## src/rtl/capture_pkg.sv

```systemverilog
// capture_pkg: shared types and helpers for the capture controller.
//   state_t           - controller FSM states
//   calc_play_period  - clock cycles per playback word from word length,
//                       system clock and PDM sample frequencies
package capture_pkg;

  localparam longint CLK_HZ    = 100_000_000;
  localparam longint SAMPLE_HZ = 1_000_000;

  typedef enum logic [2:0] {
    IDLE,
    RECORD,
    PLAY_REQ,
    PLAY_OUT,
    PLAY_WAIT
  } state_t;

  // One word takes word_len PDM samples; each sample lasts clk/sample cycles.
  function automatic int calc_play_period(input int word_len, input longint clk_hz,
                                          input longint sample_hz);
    return int'(longint'(word_len) * clk_hz / sample_hz);
  endfunction

endpackage

```

## src/rtl/capture_controller_period_counter.sv

```systemverilog
// period_counter: loadable down-counter used to pace playback words.
//   clock_i, reset_i  - system clock, synchronous active-high reset
//   load_i            - load load_value_i (wins over enable_i)
//   load_value_i      - value to load
//   enable_i          - count down by one per cycle, saturating at 0
//   expired_o         - count is zero
module period_counter #(
  parameter int W = 11
) (
  input  logic         clock_i,
  input  logic         reset_i,
  input  logic         load_i,
  input  logic [W-1:0] load_value_i,
  input  logic         enable_i,
  output logic         expired_o
);

  logic [W-1:0] count;

  always_ff @(posedge clock_i) begin
    if (reset_i)                         count <= '0;
    else if (load_i)                     count <= load_value_i;
    else if (enable_i && count != '0)    count <= count - 1'b1;
  end

  assign expired_o = (count == '0);

endmodule

```

## src/rtl/capture_controller.sv

```systemverilog
// capture_controller: record/playback sequencer between the PDM deserializer
// and a single-port synchronous audio buffer RAM.
//   clock_i, reset_i        - system clock, synchronous active-high reset
//   record_i, play_i        - debounced buttons (hold to record, rise to play)
//   deser_enable_o          - deserializer enable (high only while recording)
//   deser_done_i/data_i     - completed deserializer word strobe and data
//   mem_we_o/addr_o/wdata_o - RAM write strobe, address, write data
//   mem_rdata_i             - RAM read data, one cycle after address
//   audio_data_o/valid_o    - playback word and its update strobe
//   word_count_o            - words in the last recording
//   busy_o                  - controller not idle
module capture_controller
  import capture_pkg::*;
#(
  parameter int WORD_LENGTH = 16,
  parameter int ADDR_WIDTH  = 17,
  parameter int PLAY_PERIOD = calc_play_period(16, CLK_HZ, SAMPLE_HZ)
) (
  input  logic                   clock_i,
  input  logic                   reset_i,
  input  logic                   record_i,
  input  logic                   play_i,
  output logic                   deser_enable_o,
  input  logic                   deser_done_i,
  input  logic [WORD_LENGTH-1:0] deser_data_i,
  output logic                   mem_we_o,
  output logic [ADDR_WIDTH-1:0]  mem_addr_o,
  output logic [WORD_LENGTH-1:0] mem_wdata_o,
  input  logic [WORD_LENGTH-1:0] mem_rdata_i,
  output logic [WORD_LENGTH-1:0] audio_data_o,
  output logic                   audio_valid_o,
  output logic [ADDR_WIDTH:0]    word_count_o,
  output logic                   busy_o
);

  localparam int CW = (PLAY_PERIOD > 2) ? $clog2(PLAY_PERIOD) : 1;
  // PLAY_OUT + PLAY_REQ take two of the period's cycles; the counter covers
  // the rest, expiring on its last PLAY_WAIT cycle.
  localparam logic [CW-1:0] WAIT_LOAD = CW'(PLAY_PERIOD - 3);
  localparam logic [ADDR_WIDTH:0] LAST_WORD = {1'b0, {ADDR_WIDTH{1'b1}}};

  state_t                state;
  logic [ADDR_WIDTH-1:0] wr_ptr;
  logic [ADDR_WIDTH:0]   rd_ptr;
  logic                  rearm;
  logic                  play_d;
  logic                  play_rise;
  logic                  cnt_expired;

  assign play_rise      = play_i && !play_d;
  assign deser_enable_o = (state == RECORD);
  assign busy_o         = (state != IDLE);

  period_counter #(.W(CW)) u_period (
    .clock_i      (clock_i),
    .reset_i      (reset_i),
    .load_i       (state == PLAY_OUT),
    .load_value_i (WAIT_LOAD),
    .enable_i     (state == PLAY_WAIT),
    .expired_o    (cnt_expired)
  );

  always_ff @(posedge clock_i) begin
    if (reset_i) begin
      state         <= IDLE;
      wr_ptr        <= '0;
      rd_ptr        <= '0;
      rearm         <= 1'b0;
      play_d        <= 1'b0;
      mem_we_o      <= 1'b0;
      mem_addr_o    <= '0;
      mem_wdata_o   <= '0;
      audio_data_o  <= '0;
      audio_valid_o <= 1'b0;
      word_count_o  <= '0;
    end else begin
      play_d        <= play_i;
      mem_we_o      <= 1'b0;
      mem_addr_o    <= '0;
      mem_wdata_o   <= '0;
      audio_valid_o <= 1'b0;
      case (state)
        IDLE: begin
          if (!record_i) rearm <= 1'b0;
          if (record_i && !rearm) begin
            state        <= RECORD;
            wr_ptr       <= '0;
            word_count_o <= '0;
          end else if (play_rise && word_count_o != '0) begin
            state      <= PLAY_REQ;
            rd_ptr     <= '0;
            mem_addr_o <= '0;
          end
        end
        RECORD: begin
          // The write is issued in the cycle after done, so leaving here on
          // the same edge never drops a registered word.
          if (deser_done_i) begin
            mem_we_o     <= 1'b1;
            mem_addr_o   <= wr_ptr;
            mem_wdata_o  <= deser_data_i;
            wr_ptr       <= wr_ptr + 1'b1;
            word_count_o <= word_count_o + 1'b1;
          end
          if (deser_done_i && word_count_o == LAST_WORD) begin
            state <= IDLE;
            rearm <= 1'b1;   // buffer full: wait for button release
          end else if (!record_i) begin
            state <= IDLE;
          end
        end
        PLAY_REQ: state <= PLAY_OUT;
        PLAY_OUT: begin
          audio_data_o  <= mem_rdata_i;
          audio_valid_o <= 1'b1;
          rd_ptr        <= rd_ptr + 1'b1;
          state         <= (rd_ptr + 1'b1 == word_count_o) ? IDLE : PLAY_WAIT;
        end
        PLAY_WAIT: begin
          if (cnt_expired) begin
            state      <= PLAY_REQ;
            mem_addr_o <= rd_ptr[ADDR_WIDTH-1:0];
          end
        end
        default: state <= IDLE;
      endcase
    end
  end

endmodule

```

## config.mk

```make
export PLATFORM = asap7
export DESIGN_NAME = capture_controller
export DESIGN_NICKNAME = d
export VERILOG_FILES = /design/src/rtl/capture_pkg.sv /design/src/rtl/capture_controller_period_counter.sv /design/src/rtl/capture_controller.sv
export SDC_FILE = /design/constraint.sdc
export NUM_CORES = 1
export LEC_CHECK = 0
export BUFFER_PORTS_ARGS = -buffer_cell BUFx4_ASAP7_75t_R
export CAP_MARGIN = 20
export CORE_MARGIN = 1
export CORE_UTILIZATION = 40
export CORNER = WC
export DETAILED_ROUTE_END_ITERATION = 12
export PLACE_DENSITY = 0.59
export SYNTH_ARGS = -nofsm -noshare
export SYNTH_HDL_FRONTEND = slang
export SYNTH_SLANG_ARGS = --single-unit
```

## constraint.sdc

```tcl
# times in ps, capacitances in fF
create_clock -name clock_i -period 1095 [get_ports clock_i]
set_input_delay 54.75 -clock clock_i [delete_from_list [all_inputs] [get_ports clock_i]]
set_output_delay 54.75 -clock clock_i [all_outputs]
set_load 1 [all_outputs]
```

# Yosys cells after proc, flatten, opt, wreduce, memory -nomap -nowiden
# Index checks and enable logic that the tools add are counted.
# word_totals
regBits	120
inputBits	37
output_inout_bits	71
elab_cells	82
# op_classes
add_sub_neg	4
eq_ne	15
mux	26
bitwise_logic	2
n_reduce_logical	22
# op_table
op	count
18-bit 2-to-1 mux	4
18-bit case mux with 2 select lines	2
17-bit 2-to-1 mux	4
17-bit case mux with 2 select lines	2
18-bit by 1-bit adder with 18-bit output, second input constant	2
11-bit 2-to-1 mux	2
18-bit by 17-bit == test with 1-bit output, second input constant	1
18-bit == test	1
3-bit 2-to-1 mux	6
18-bit nonzero test	1
17-bit by 1-bit adder with 17-bit output, second input constant	1
3-bit case mux with 5 select lines	1
3-bit AND reduction	4
11-bit zero test	1
11-bit nonzero test	1
11-bit by 1-bit subtractor with 11-bit output, second input constant	1
2-bit != test, second input constant	5
3-bit by 2-bit == test with 1-bit output, second input constant	2
2-bit nonzero test	3
1-bit logical AND	5
1-bit 2-to-1 mux	4
2-bit by 1-bit != test with 1-bit output, second input constant	2
2-bit OR reduction	2
3-bit by 1-bit == test with 1-bit output, second input constant	1
9 further kinds	11

# Longest topological paths before layout
# Gate-level depths: netlist of run 1.
# logic_depth
ltp_word	6
ltp_mapped	10
depth_no_buf	7

# Cells and area by module
# A second synthesis of run 1 with hierarchy kept.
# hier_totals
cells_unflattened	717
area_unflattened_um2	90.731
# by_module_without_submodules
mod	n_inst	cells_each	area_each_um2	seq_area_each_um2
capture_controller	1	623	79.184	31.784
period_counter	1	94	11.547	3.208

# Worst setup path before layout of run 1
# No wires, ideal clock.
# synth_timing
path_kind	flip-flop to flip-flop
from	register state[0]
to	register wr_ptr[12]
setup_time_ps	27.6
arrival_time_ps	541.3
required_ps	1067.4
slack_ps	526.1
path_stages_with_launch	9
path_buffers	1
synth_period_minus_slack_ps	568.9
path_cell_list	DFFHQNx1 BUFx6f AND3x1 AOI21x1 OR5x2 OR5x2 OR5x1 XOR2x2 AND2x4
# synth_between
elab_chain_len	3
elab_cells_between_ends	7
classes_between	3 x eq/ne; 1 x mux; 3 x reduce/logical
# synth_rtl
item	line_no	source
start: declaration	capture_controller.sv:42	state_t state;
start signal: assignment	capture_controller.sv:117	state <= (rd_ptr + 1'b1 == word_count_o) ? IDLE : PLAY_WAIT;
3-bit by 1-bit == test with 1-bit output or 3-bit zero test (tied branches)	capture_controller.sv:82	case (state)
2-bit by 1-bit != test with 1-bit output (no source line) (tied with other cells)	--	
3-bit AND reduction (no source line)	--	
end signal: assignment	capture_controller.sv:102	wr_ptr <= wr_ptr + 1'b1;
end: declaration	capture_controller.sv:43	logic [ADDR_WIDTH-1:0] wr_ptr;
# Several ways; a longest one is shown, not always the timed one.
# A chain may end at the register's enable or synchronous reset.

# Worst setup path after layout of run 1
# layout_timing
from	register rd_ptr[0]
to	register state[2]
# layout_between
elab_chain_len	4
# layout_rtl
item	line_no	source
start: declaration	capture_controller.sv:44	logic [ADDR_WIDTH:0] rd_ptr;
start signal: assignment	capture_controller.sv:116	rd_ptr <= rd_ptr + 1'b1;
18-bit by 1-bit adder with 18-bit output	capture_controller.sv:117	
18-bit == test	capture_controller.sv:117	
3-bit 2-to-1 mux	capture_controller.sv:117	
3-bit case mux with 5 select lines	capture_controller.sv:82	
# Every way passes these cells.

==> metrics, run 1 <==
synth top area cells=DFFHQNx1 (41%), XNOR2x2 (6.4%), INVx1 (4.7%), BUFx2 (4.7%), NOR2x1 (4.5%); logic gate share of total power=10.1%; I/O pin count=108; XOR/XNOR Fraction of Synth Area=7.87%; adder-cell share of the synthesized area=0%; Synth top cells by count=DFFHQNx1 (120), INVx1 (92), BUFx2 (55); top cell type by total area after synthesis=DFFHQNx1; worst slew pin tran=221 ps; largest stage delay on the critical path=133 ps; crit path cell chain=OR4x1 -> OR4x1 -> OR3x1 -> XNOR2x2 -> AND5x1 -> AO31x2 -> AOI21x1; period utilization=56.0%; Synth Register Bits=120; post-CTS sizing=0; Async SR Flop Fraction=0%; clock slew at reported path FFs=21 ps; leakage power=1580 nW; reg2reg start=rd_ptr[0]; PortBufs=107; Worst EP required=1205 ps; CP startpoint kind=flip-flop; Final Util=49.4%; clock buffer depth=2; Critical Path Most Common Cell=OR4x1; status=finished, final reports clean; Cells after Synth=669; vias post-DR=5841; die area=277 um2; DR vias/cell=6.53; Power Density=2300 mW/mm2; Area Overhead vs Synth=20.3%; initial drt markers=119; drt pass-1 iters=3; final slew viol count=0; Synth top area share=40.9%; critical path type=reg -> reg; Peak VDD IR=0.000690 V; slew margin rel.=31.0%; Slowest-stage cell, CP=OR4x1; min Tclk post-route=613 ps; FF-to-FF setup slack=482 ps; Max-Cap Viols=0; crit path DAT=723 ps; Yosys warning total=1; GP Congestion=0.552; H-tree levels=4; clock sinks=120; Internal Power=0.000182 W; TNS Setup=0 ps; most common cell in the netlist=DFFHQNx1; fmax=1630 MHz; largest family of logic cells by synthesized area=simple AND/OR/NAND/NOR gates; Mapped Area=85.6 um2; Net Sw Frac=22.4%; largest fanout on the critical path=14; Main synth FF type=DFFHQNx1; Hold Crit Start=reset_i; Post-route DRC=0; vias in the first global route=5561; Hold EP=state[2]; antenna cell count=0; Worst Hold Depth=3; Sequential Power Share=45.5%; final WL=1.74 mm; # rows=53; Post-layout nets=814; HP Class=in -> reg; Synth cell types=36; first-pass GRT wire length=2.76 mm; post-synthesis simple-gate area fraction=25.9%; # fillers=1073; Compound-Gate Fraction of Synth Area=15.7%; Final Hold Fails=0; Seq/Total Area, Yosys=40.9%; worst r2r dst=state[2]; cts bufs inserted=17; Clock Latency Late Sink=122 ps; Critical Path Sink Type=flip-flop; largest net degree at the start of global routing=36; Antenna Nets Post-Route=0; Initial Utilization=41.0%; cells on worst reg2reg path=7; Tot GR Track Use=7.69%; Syn Nets=706; CTS root buf=BUFx4; clock share of power=44.5%; Setup crit start=rd_ptr[0]; global route overflow=0; share of cells above drive strength 1=45.7%; overall die width=16.6 um; core area=209 um2; Psw=0.0000530 W; setup violators final=0; Die H=16.6 um; area taken by flip-flops and latches=35.0 um2; Final Skew=7.68 ps; Detailed Place HPWL=1.26 mm; CTS tree=done; multi-input logic area=42.4 um2; RSZ-0062 raised after global routing=no; Avg Inst Size Synth=0.128 um2; routed len/inst=1.94 um
==> cells in the final DEF (no fill, tap or decap) <==
master	instances
AO31x2	1
OA211x2	23
XOR2x2	8
OR2x4	1
OR4x1	9
OR4x2	1
NOR2x1	44
AO221x1	1
AOI211x1	1
AO32x1	4
INVx3	5
INVx5	1
BUFx10	19
AND3x2	3
BUFx4	108
OR2x2	30
AO21x1	19
AOI22x1	1
OA21x2	23
OAI22x1	4
NOR3x1	3
DFFHQNx1	120
AOI21x1	10
AND3x1	41
OR5x1	7
AND5x1	2
BUFx4f	1
OR3x1	26
OR5x2	2
OA22x2	16
BUFx2	42
AND2x2	40
NAND2x1	22
AND2x4	1
AND4x1	9
XNOR2x2	34
AND4x2	1
OAI21x1	13
INVx1	92
==> flip-flops by register name (all words and copies together) (netlist names) <==
name	cells
rd_ptr	18
word_count_o	18
mem_addr_o	17
wr_ptr	17
audio_data_o	16
mem_wdata_o	16
u_period.count	11
state	3
audio_valid_o	1
mem_we_o	1
play_d	1
rearm	1
==> worst max-delay path: cells and delay by family, from the launching register on <==
family | cells | cell delay (ps)
compound gates | 2 | 50
xor+xnor | 1 | 49
flops | 1 | 122
simple gates | 4 | 376
==> power by group through the flow <==
| stage | registers (W) | clock network (W) | logic (W) |
|---|---|---|---|
| 2_1_floorplan | 0.000110 | 0 | 0.0000169 |
| 3_3_place_gp | 0.000111 | 0 | 0.0000221 |
| 3_5_place_dp | 0.000111 | 0 | 0.0000223 |
| 4_1_cts | 0.000108 | 0.000107 | 0.0000239 |
| 5_1_grt | 0.000108 | 0.000110 | 0.0000251 |
| 6_report | 0.000108 | 0.000105 | 0.0000238 |
==> worst max-delay path by stage <==
| stage | endpoint | slack, ps |
|---|---|---|
| 2_1_floorplan | wr_ptr[12] | 526 |
| 3_3_place_gp | wr_ptr[12] | 495 |
| 3_5_place_dp | wr_ptr[12] | 488 |
| 4_1_cts | wr_ptr[12] | 487 |
| 5_1_grt | state[2] | 468 |
| 6_report | state[2] | 482 |
==> final cells by class <==
| cell class | count | area share [%] |
|---|---|---|
| Timing Repair Buffer | 146 | 13.4 |
| Tap cell | 106 | 3.00 |
| Clock inverter | 6 | 0.453 |
| Sequential cell | 120 | 34.0 |
| Clock buffer | 24 | 4.19 |
| Inverter | 92 | 3.91 |
| Multi-Input combinational cell | 400 | 41.1 |
==> what timing repair did <==
action | 4_1_cts | 5_1_grt
endpoints found under the hold margin | 27 | 4
hold buffers | 31 | 4
setup buffers | 0 | 0
==> layer usage <==
| metal | GRT usage [%] | vias up | wire length (um) | share of wire [%] |
|---|---|---|---|---|
| M7 | 0 | - | 0 | 0 |
| M3 | 15.6 | 269 | 858 | 49 |
| M1 | - | 2401 | - | - |
| M5 | 2.61 | 0 | 63 | 3.6 |
| M2 | 16.8 | 3096 | 699 | 40 |
| M6 | 0 | 0 | 0 | 0 |
| M4 | 2.51 | 75 | 114 | 6.6 |
==> through the flow <==
| stage | setup slack (ps) | hold WS (ps) | instance area, um2 | cells | power (W) |
|---|---|---|---|---|---|
| floorplan | 526 | 64.4 | 85.6 | 669 | 0.000127 |
| global placement | 495 | 101 | 95.7 | 829 | 0.000133 |
| detailed placement | 488 | 102 | 95.7 | 829 | 0.000133 |
| CTS | 487 | 0.472 | 103 | 890 | 0.000238 |
| global route | 468 | 6.19 | 103 | 894 | 0.000243 |
| finish | 482 | 9.97 | 103 | 894 | 0.000237 |
==> kinds of logic after synthesis <==
logic type,after synthesis
flip-flops,120
XOR/XNOR,42
AO/OA/AOI/OAI,116
buffers and inverters,149
AND/OR/NAND/NOR,242
(Power assumes the default switching activity.)
==> run 2, diff against run 1 <==
==> constraint.sdc (replaced) <==
# times in ps, capacitances in fF
create_clock -name clock_i -period 568 [get_ports clock_i]
set_input_delay 28.4 -clock clock_i [delete_from_list [all_inputs] [get_ports clock_i]]
set_output_delay 28.4 -clock clock_i [all_outputs]
set_load 1 [all_outputs]
==> run 2 against run 1 <==
  * First-iteration DRC count is 21% lower
  * Clock skew is 0.16 ps higher
  * Utilization is 3.3 points higher
  * Final cell count is 7.8% higher
  * Sequential power is 91% higher
  * Worst hold slack worse by 1.4 ps
  * Critical endpoint is now wr_ptr[11]
==> metrics, run 2 (synthesis gave the netlist of run 1 again) <==
I/O pin count=108 (unchanged); final slew viol count=0 (unchanged); leakage power=1730 nW (+9.2%); clock buffer depth=2 (unchanged); Die H=16.6 um (unchanged); die area=277 um2 (unchanged); final WL=1.80 mm (+3.9%); Internal Power=0.000414 W (+130%); Worst EP required=666 ps (-539 ps); routed len/inst=1.87 um (-3.6%); clock share of power=51.1% (+6.6 points); slew margin rel.=37.6% (+6.5 points); Post-route DRC=0 (unchanged); overall die width=16.6 um (unchanged); vias post-DR=6221 (+6.5%); largest net degree at the start of global routing=36 (unchanged); status=finished, final reports clean; Detailed Place HPWL=1.31 mm (+4.5%); Antenna Nets Post-Route=0 (unchanged); clock slew at reported path FFs=22 ps (about the same); HP Class=in -> reg; TNS Setup=0 ps (unchanged); first-pass GRT wire length=2.87 mm (+4.0%); CP startpoint kind=flip-flop; share of cells above drive strength 1=50.1% (+4.4 points); Peak VDD IR=0.00165 V (+140%); Post-layout nets=882 (+8.4%); Critical Path Most Common Cell=OR5x2; Power, Total=0.000524 W (+120%); fmax=1850 MHz (+13%); min Tclk post-route=541 ps (-72.0 ps); crit path cell chain=INVx1 -> AOI21x1 -> OR5x2 -> OR5x2 -> BUFx2 -> OR4x1 -> NAND2x1 -> AND3x2; RSZ-0062 raised after global routing=no; Hold-fix buffers, CTS=69 (+120%); Final Hold Fails=0 (unchanged); Final Skew=7.84 ps (+0.158 ps); Clock Latency Late Sink=122 ps (about the same); post-CTS sizing=0 (unchanged); CTS root buf=BUFx4; most frequent cells in the layout=DFFHQNx1 (120), BUFx4 (108), BUFx2 (105), INVx1 (92), NOR2x1 (44); largest fanout on the critical path=5 (-9); H-tree levels=4 (unchanged); Critical Path Sink Type=flip-flop; initial drt markers=94 (-21%); cts bufs inserted=17 (unchanged); DR vias/cell=6.45 (-1.2%); Slowest-stage cell, CP=OR5x2; setup violators final=0 (unchanged); Power Density=4770 mW/mm2 (+110%); core area=209 um2 (unchanged); logic gate share of total power=9.5% (-0.6 points); # rows=53 (unchanged); drt pass-1 iters=3 (unchanged); Initial Utilization=41.0% (unchanged); CTS tree=done; antenna cell count=0 (unchanged); Sequential Power Share=39.3% (-6.2 points); Psw=0.000108 W (+100%); crit path DAT=639 ps (-84 ps); vias in the first global route=6099 (+9.7%); Net Sw Frac=20.7% (-1.7 points); worst slew pin tran=200 ps (-21.0 ps); Hold Slack=8.58 ps (-1.39 ps); Max-Cap Viols=0 (unchanged); Largest regs=rd_ptr (18), word_count_o (18); post-CTS setup buffers=0 (unchanged); largest stage delay on the critical path=91 ps (-42 ps); GP Congestion=0.539 (-2.3%); clock sinks=120 (unchanged); period utilization=95.3% (+39 points); Tot GR Track Use=7.96% (+0.27 points); global route overflow=0 (unchanged); Area Overhead vs Synth=28.3%; critical path type=reg -> reg; PortBufs=107 (unchanged); commonest non-fill, non-tap cell in the layout=DFFHQNx1
run 2: cell types whose count changed in the layout (fill, tap and decap cells not counted):
cell and change:
BUFx2 +63, BUFx24 +4, BUFx3 +1, BUFx4f +4, BUFx5 +1, INVx3 -4, INVx6 +1
run 2: final cells by class:
class                      instances  area, um2
tap                              106       3.09
fill                            1085       98.8
timing repair buffer             214       18.8
multi-input combinational        400       42.4
sequential                       120       35.0
clock inverter                     3      0.292
clock buffer                      29       6.31
inverter                          92       4.02
run 2: final timing paths:
kind | from | to | slack (ps) | cells after the start
worst max-delay path | state[0] | wr_ptr[11] | 27 | 8
worst min-delay path | reset_i | u_period.count[4] | 9 | 5
worst max register to register | state[0] | wr_ptr[11] | 27 | 8
worst min register to register | u_period.count[10] | u_period.count[10] | 106 | 2
run 2: critical path, delay by kind of cell, from the launching register on:
family                 cells  cell delay [ps]
AND/OR/NAND/NOR            5              315
AO/OA/AOI/OAI              1               32
flip-flops                 1               86
buffers and inverters      2               84
run 2: metal layers:
metal | global-route usage (%) | wire, um | vias to the layer above
M1 | - | - | 2539
M2 | 16.7 | 721 | 3357
M3 | 17.2 | 928 | 261
M4 | 2.20 | 101 | 64
M5 | 2.41 | 51 | 0
M6 | 0 | 0 | 0
M7 | 0 | 0 | -
run 2: stage by stage:
stage	std cells	instance area, um2	util [%]	setup slack, ps
final	964	110	52.7	26.6
after global routing	964	110	52.7	20.2
after CTS	962	110	52.6	31.4
after detailed placement	861	98.1	47.0	30.9
after global placement	861	98.1	47.0	39.9
after floorplan	669	85.6	-	0.126
run 2: power by group through the flow:
stage                     registers (W)  clock network, W  logic (W)
final                          0.000206          0.000268  0.0000499
after detailed placement       0.000212                 0  0.0000442
after global routing           0.000206          0.000278  0.0000524
after floorplan                0.000213                 0  0.0000317
after CTS                      0.000206          0.000271  0.0000500
after global placement         0.000212                 0  0.0000438
==> run 3, diff against run 2 <==
--- a/config.mk
+++ b/config.mk
@@ -8,10 +8,10 @@
 export BUFFER_PORTS_ARGS = -buffer_cell BUFx4_ASAP7_75t_R
 export CAP_MARGIN = 20
 export CORE_MARGIN = 1
-export CORE_UTILIZATION = 40
+export CORE_UTILIZATION = 30
 export CORNER = WC
 export DETAILED_ROUTE_END_ITERATION = 12
-export PLACE_DENSITY = 0.59
+export PLACE_DENSITY = 0.48
 export SYNTH_ARGS = -nofsm -noshare
 export SYNTH_HDL_FRONTEND = slang
 export SYNTH_SLANG_ARGS = --single-unit
==> run 3 against run 2 <==
  * Final cell count grew 2.5%
  * Sequential share of layout area is 0.27 points lower
  * Clock skew up 0.23 ps
  * Flip-flop and latch count unchanged
  * Combinational power is essentially flat
  * First-iteration DRC count up 13%
  * Count of clock-buffer cells in the layout shrank 5
  * Setup slack got worse by 1.1 ps
  * Non-clock buffer count is 6 higher
  * Critical path depth unchanged
  * Utilization fell by 13 points
  * Die area increased by 29%
  * Largest cell class unchanged
  * Highest routed layer unchanged
==> metrics, run 3 (synthesis gave the netlist of run 1 again) <==
status=finished, final reports clean; cells on worst reg2reg path=8 (unchanged); Final Skew=8.07 ps (+0.229 ps); setup violators final=0 (unchanged); Power Density=4680 mW/mm2 (-1.9%); global route overflow=0 (unchanged); CP startpoint kind=flip-flop; clock share of power=50.6% (-0.5 points); Post-layout nets=888 (+0.68%); M3 wire length=988 um (+6.5%); crit path DAT=641 ps (+2 ps); logic gate share of total power=9.7% (+0.2 points); H-tree levels=4 (unchanged); initial drt markers=106 (+13%); GP Congestion=0.540 (about the same); Largest regs=rd_ptr (18), word_count_o (18); Final Hold Fails=0 (unchanged); Die H=18.9 um (+14%); Hold Slack=11.9 ps (+3.33 ps); I/O pin count=108 (unchanged); core area=282 um2 (+35%); Psw=0.000115 W (+5.9%); Setup crit start=state[0]; leakage power=1730 nW (+0.29%); Tot GR Track Use=6.71% (-1.3 points); largest stage delay on the critical path=92 ps (about the same); CTS tree=done; antenna cell count=0 (unchanged); routed len/inst=1.97 um (+5.4%); Worst path top cell family by delay=simple AND/OR/NAND/NOR gates; Area Overhead vs Synth=29.4%; most frequent cells in the layout=DFFHQNx1 (120), BUFx2 (110), BUFx4 (108), INVx1 (92), NOR2x1 (44); Max-Cap Viols=0 (unchanged); share of cells above drive strength 1=50.5% (+0.35 points); largest fanout on the critical path=5 (unchanged); Initial Utilization=30.4% (-11 points); Critical Path Most Common Cell=OR5x2; Slowest-stage cell, CP=OR5x2; final WL=1.95 mm (+8.0%); Antenna Nets Post-Route=0 (unchanged); Clock Latency Late Sink=123 ps (about the same); CTS root buf=BUFx4; FF-to-FF setup slack=26 ps (about the same); Hold Crit Start=reset_i; Detailed Place HPWL=1.40 mm (+6.6%); worst r2r dst=wr_ptr[11]; clock slew at reported path FFs=23 ps (about the same); commonest non-fill, non-tap cell in the layout=DFFHQNx1; overall die width=18.9 um (+14%); critical path type=reg -> reg; Worst EP required=666 ps (about the same); M4 wire length=119 um (+18%); RSZ-0062 raised after global routing=no; Post-route DRC=0 (unchanged); min Tclk post-route=542 ps (+1.09 ps); PortBufs=107 (unchanged); TNS Setup=0 ps (unchanged); die area=357 um2 (+29%); DR vias/cell=6.30 (-2.3%); # rows=62 (+17%); buffers plus inverters on the worst setup path=1 (-1); HP Class=in -> reg; vias post-DR=6228 (+0.11%); Worst Hold Depth=5 (unchanged); Hold EP=u_period.count[4]; worst slew pin tran=217 ps (+17.6 ps); first-pass GRT wire length=3.05 mm (+6.4%); vias in the first global route=6081 (-0.30%); drt pass-1 iters=4 (+1); period utilization=95.5% (+0.19 points); largest net degree at the start of global routing=36 (unchanged); reg2reg start=state[0]; crit path cell chain=AND3x1 -> AOI21x1 -> OR5x2 -> OR5x2 -> BUFx2 -> OR4x1 -> NAND2x1 -> AND3x2; Critical Path Sink Type=flip-flop; Peak VDD IR=0.00172 V (+4.2%); clock sinks=120 (unchanged); cts bufs inserted=17 (unchanged); final slew viol count=0 (unchanged); DRT M2 WL=795 um (+10%); clock buffer depth=2 (unchanged); Internal Power=0.000402 W (-2.9%); Sequential Power Share=39.7% (+0.4 points); slew margin rel.=32.1% (-5.5 points); fmax=1840 MHz (-0.20%); Net Sw Frac=22.1% (+1.5 points)
run 3: cell count changes in the layout (fill, tap and decap cells not counted), sizes merged:
| cell | delta |
|---|---|
| BUF | +1 |
| INV | +4 |
| CKINVDC | +1 |
run 3: worst max path at each step:
stage               depth (start not counted)    endpoint
detailed placement                          7  wr_ptr[12]
global placement                            7  wr_ptr[12]
finish                                      8  wr_ptr[11]
CTS                                         8  wr_ptr[11]
global route                                8  wr_ptr[11]
floorplan                                   8  wr_ptr[12]
run 3: per-stage QoR:
stage,instances,total power (W),cell area (um2),utilization (%),setup WS (ps)
floorplan,669,0.000244,85.6,-,0.126
global placement,885,0.000257,99.0,35.1,40.3
detailed placement,885,0.000257,99.0,35.1,32.9
CTS,988,0.000522,111,39.3,30.7
global route,988,0.000532,111,39.3,17.7
finish,988,0.000518,111,39.3,25.5
run 3: final cells by class:
type	count	area (um2)
multi-input cells	400	42.4
inverters	92	4.02
repair buffers	220	19.2
well taps	124	3.62
clock inverters	8	0.948
flip-flops and latches	120	35.0
clock buffers	24	5.64
fillers	1394	171
run 3: repair_timing:
action	in CTS	in global routing
setup buffers	0	0
hold endpoints to repair	45	0
resized for setup	0	0
hold buffers	71	0
run 3: power groups by stage:
stage	clock, W	combinational, W	sequential (W)
2_1_floorplan	0	0.0000317	0.000213
3_3_place_gp	0	0.0000445	0.000212
3_5_place_dp	0	0.0000447	0.000213
4_1_cts	0.000266	0.0000507	0.000206
5_1_grt	0.000273	0.0000531	0.000206
6_report	0.000262	0.0000502	0.000206
run 3: tightest hold or removal path: stages:
cell   delay, ps
BUFx2         20
BUFx2         25
BUFx4         43
OR3x1         27
INVx1         10
run 3: per-layer routing:
layer	share of wire (%)	vias to the layer above	GRT usage, %
M1	-	2551	-
M3	51	264	14.1
M7	0	-	0
M5	2.3	0	1.70
M4	6.1	69	2.19
M6	0	0	0
M2	41	3344	14.5
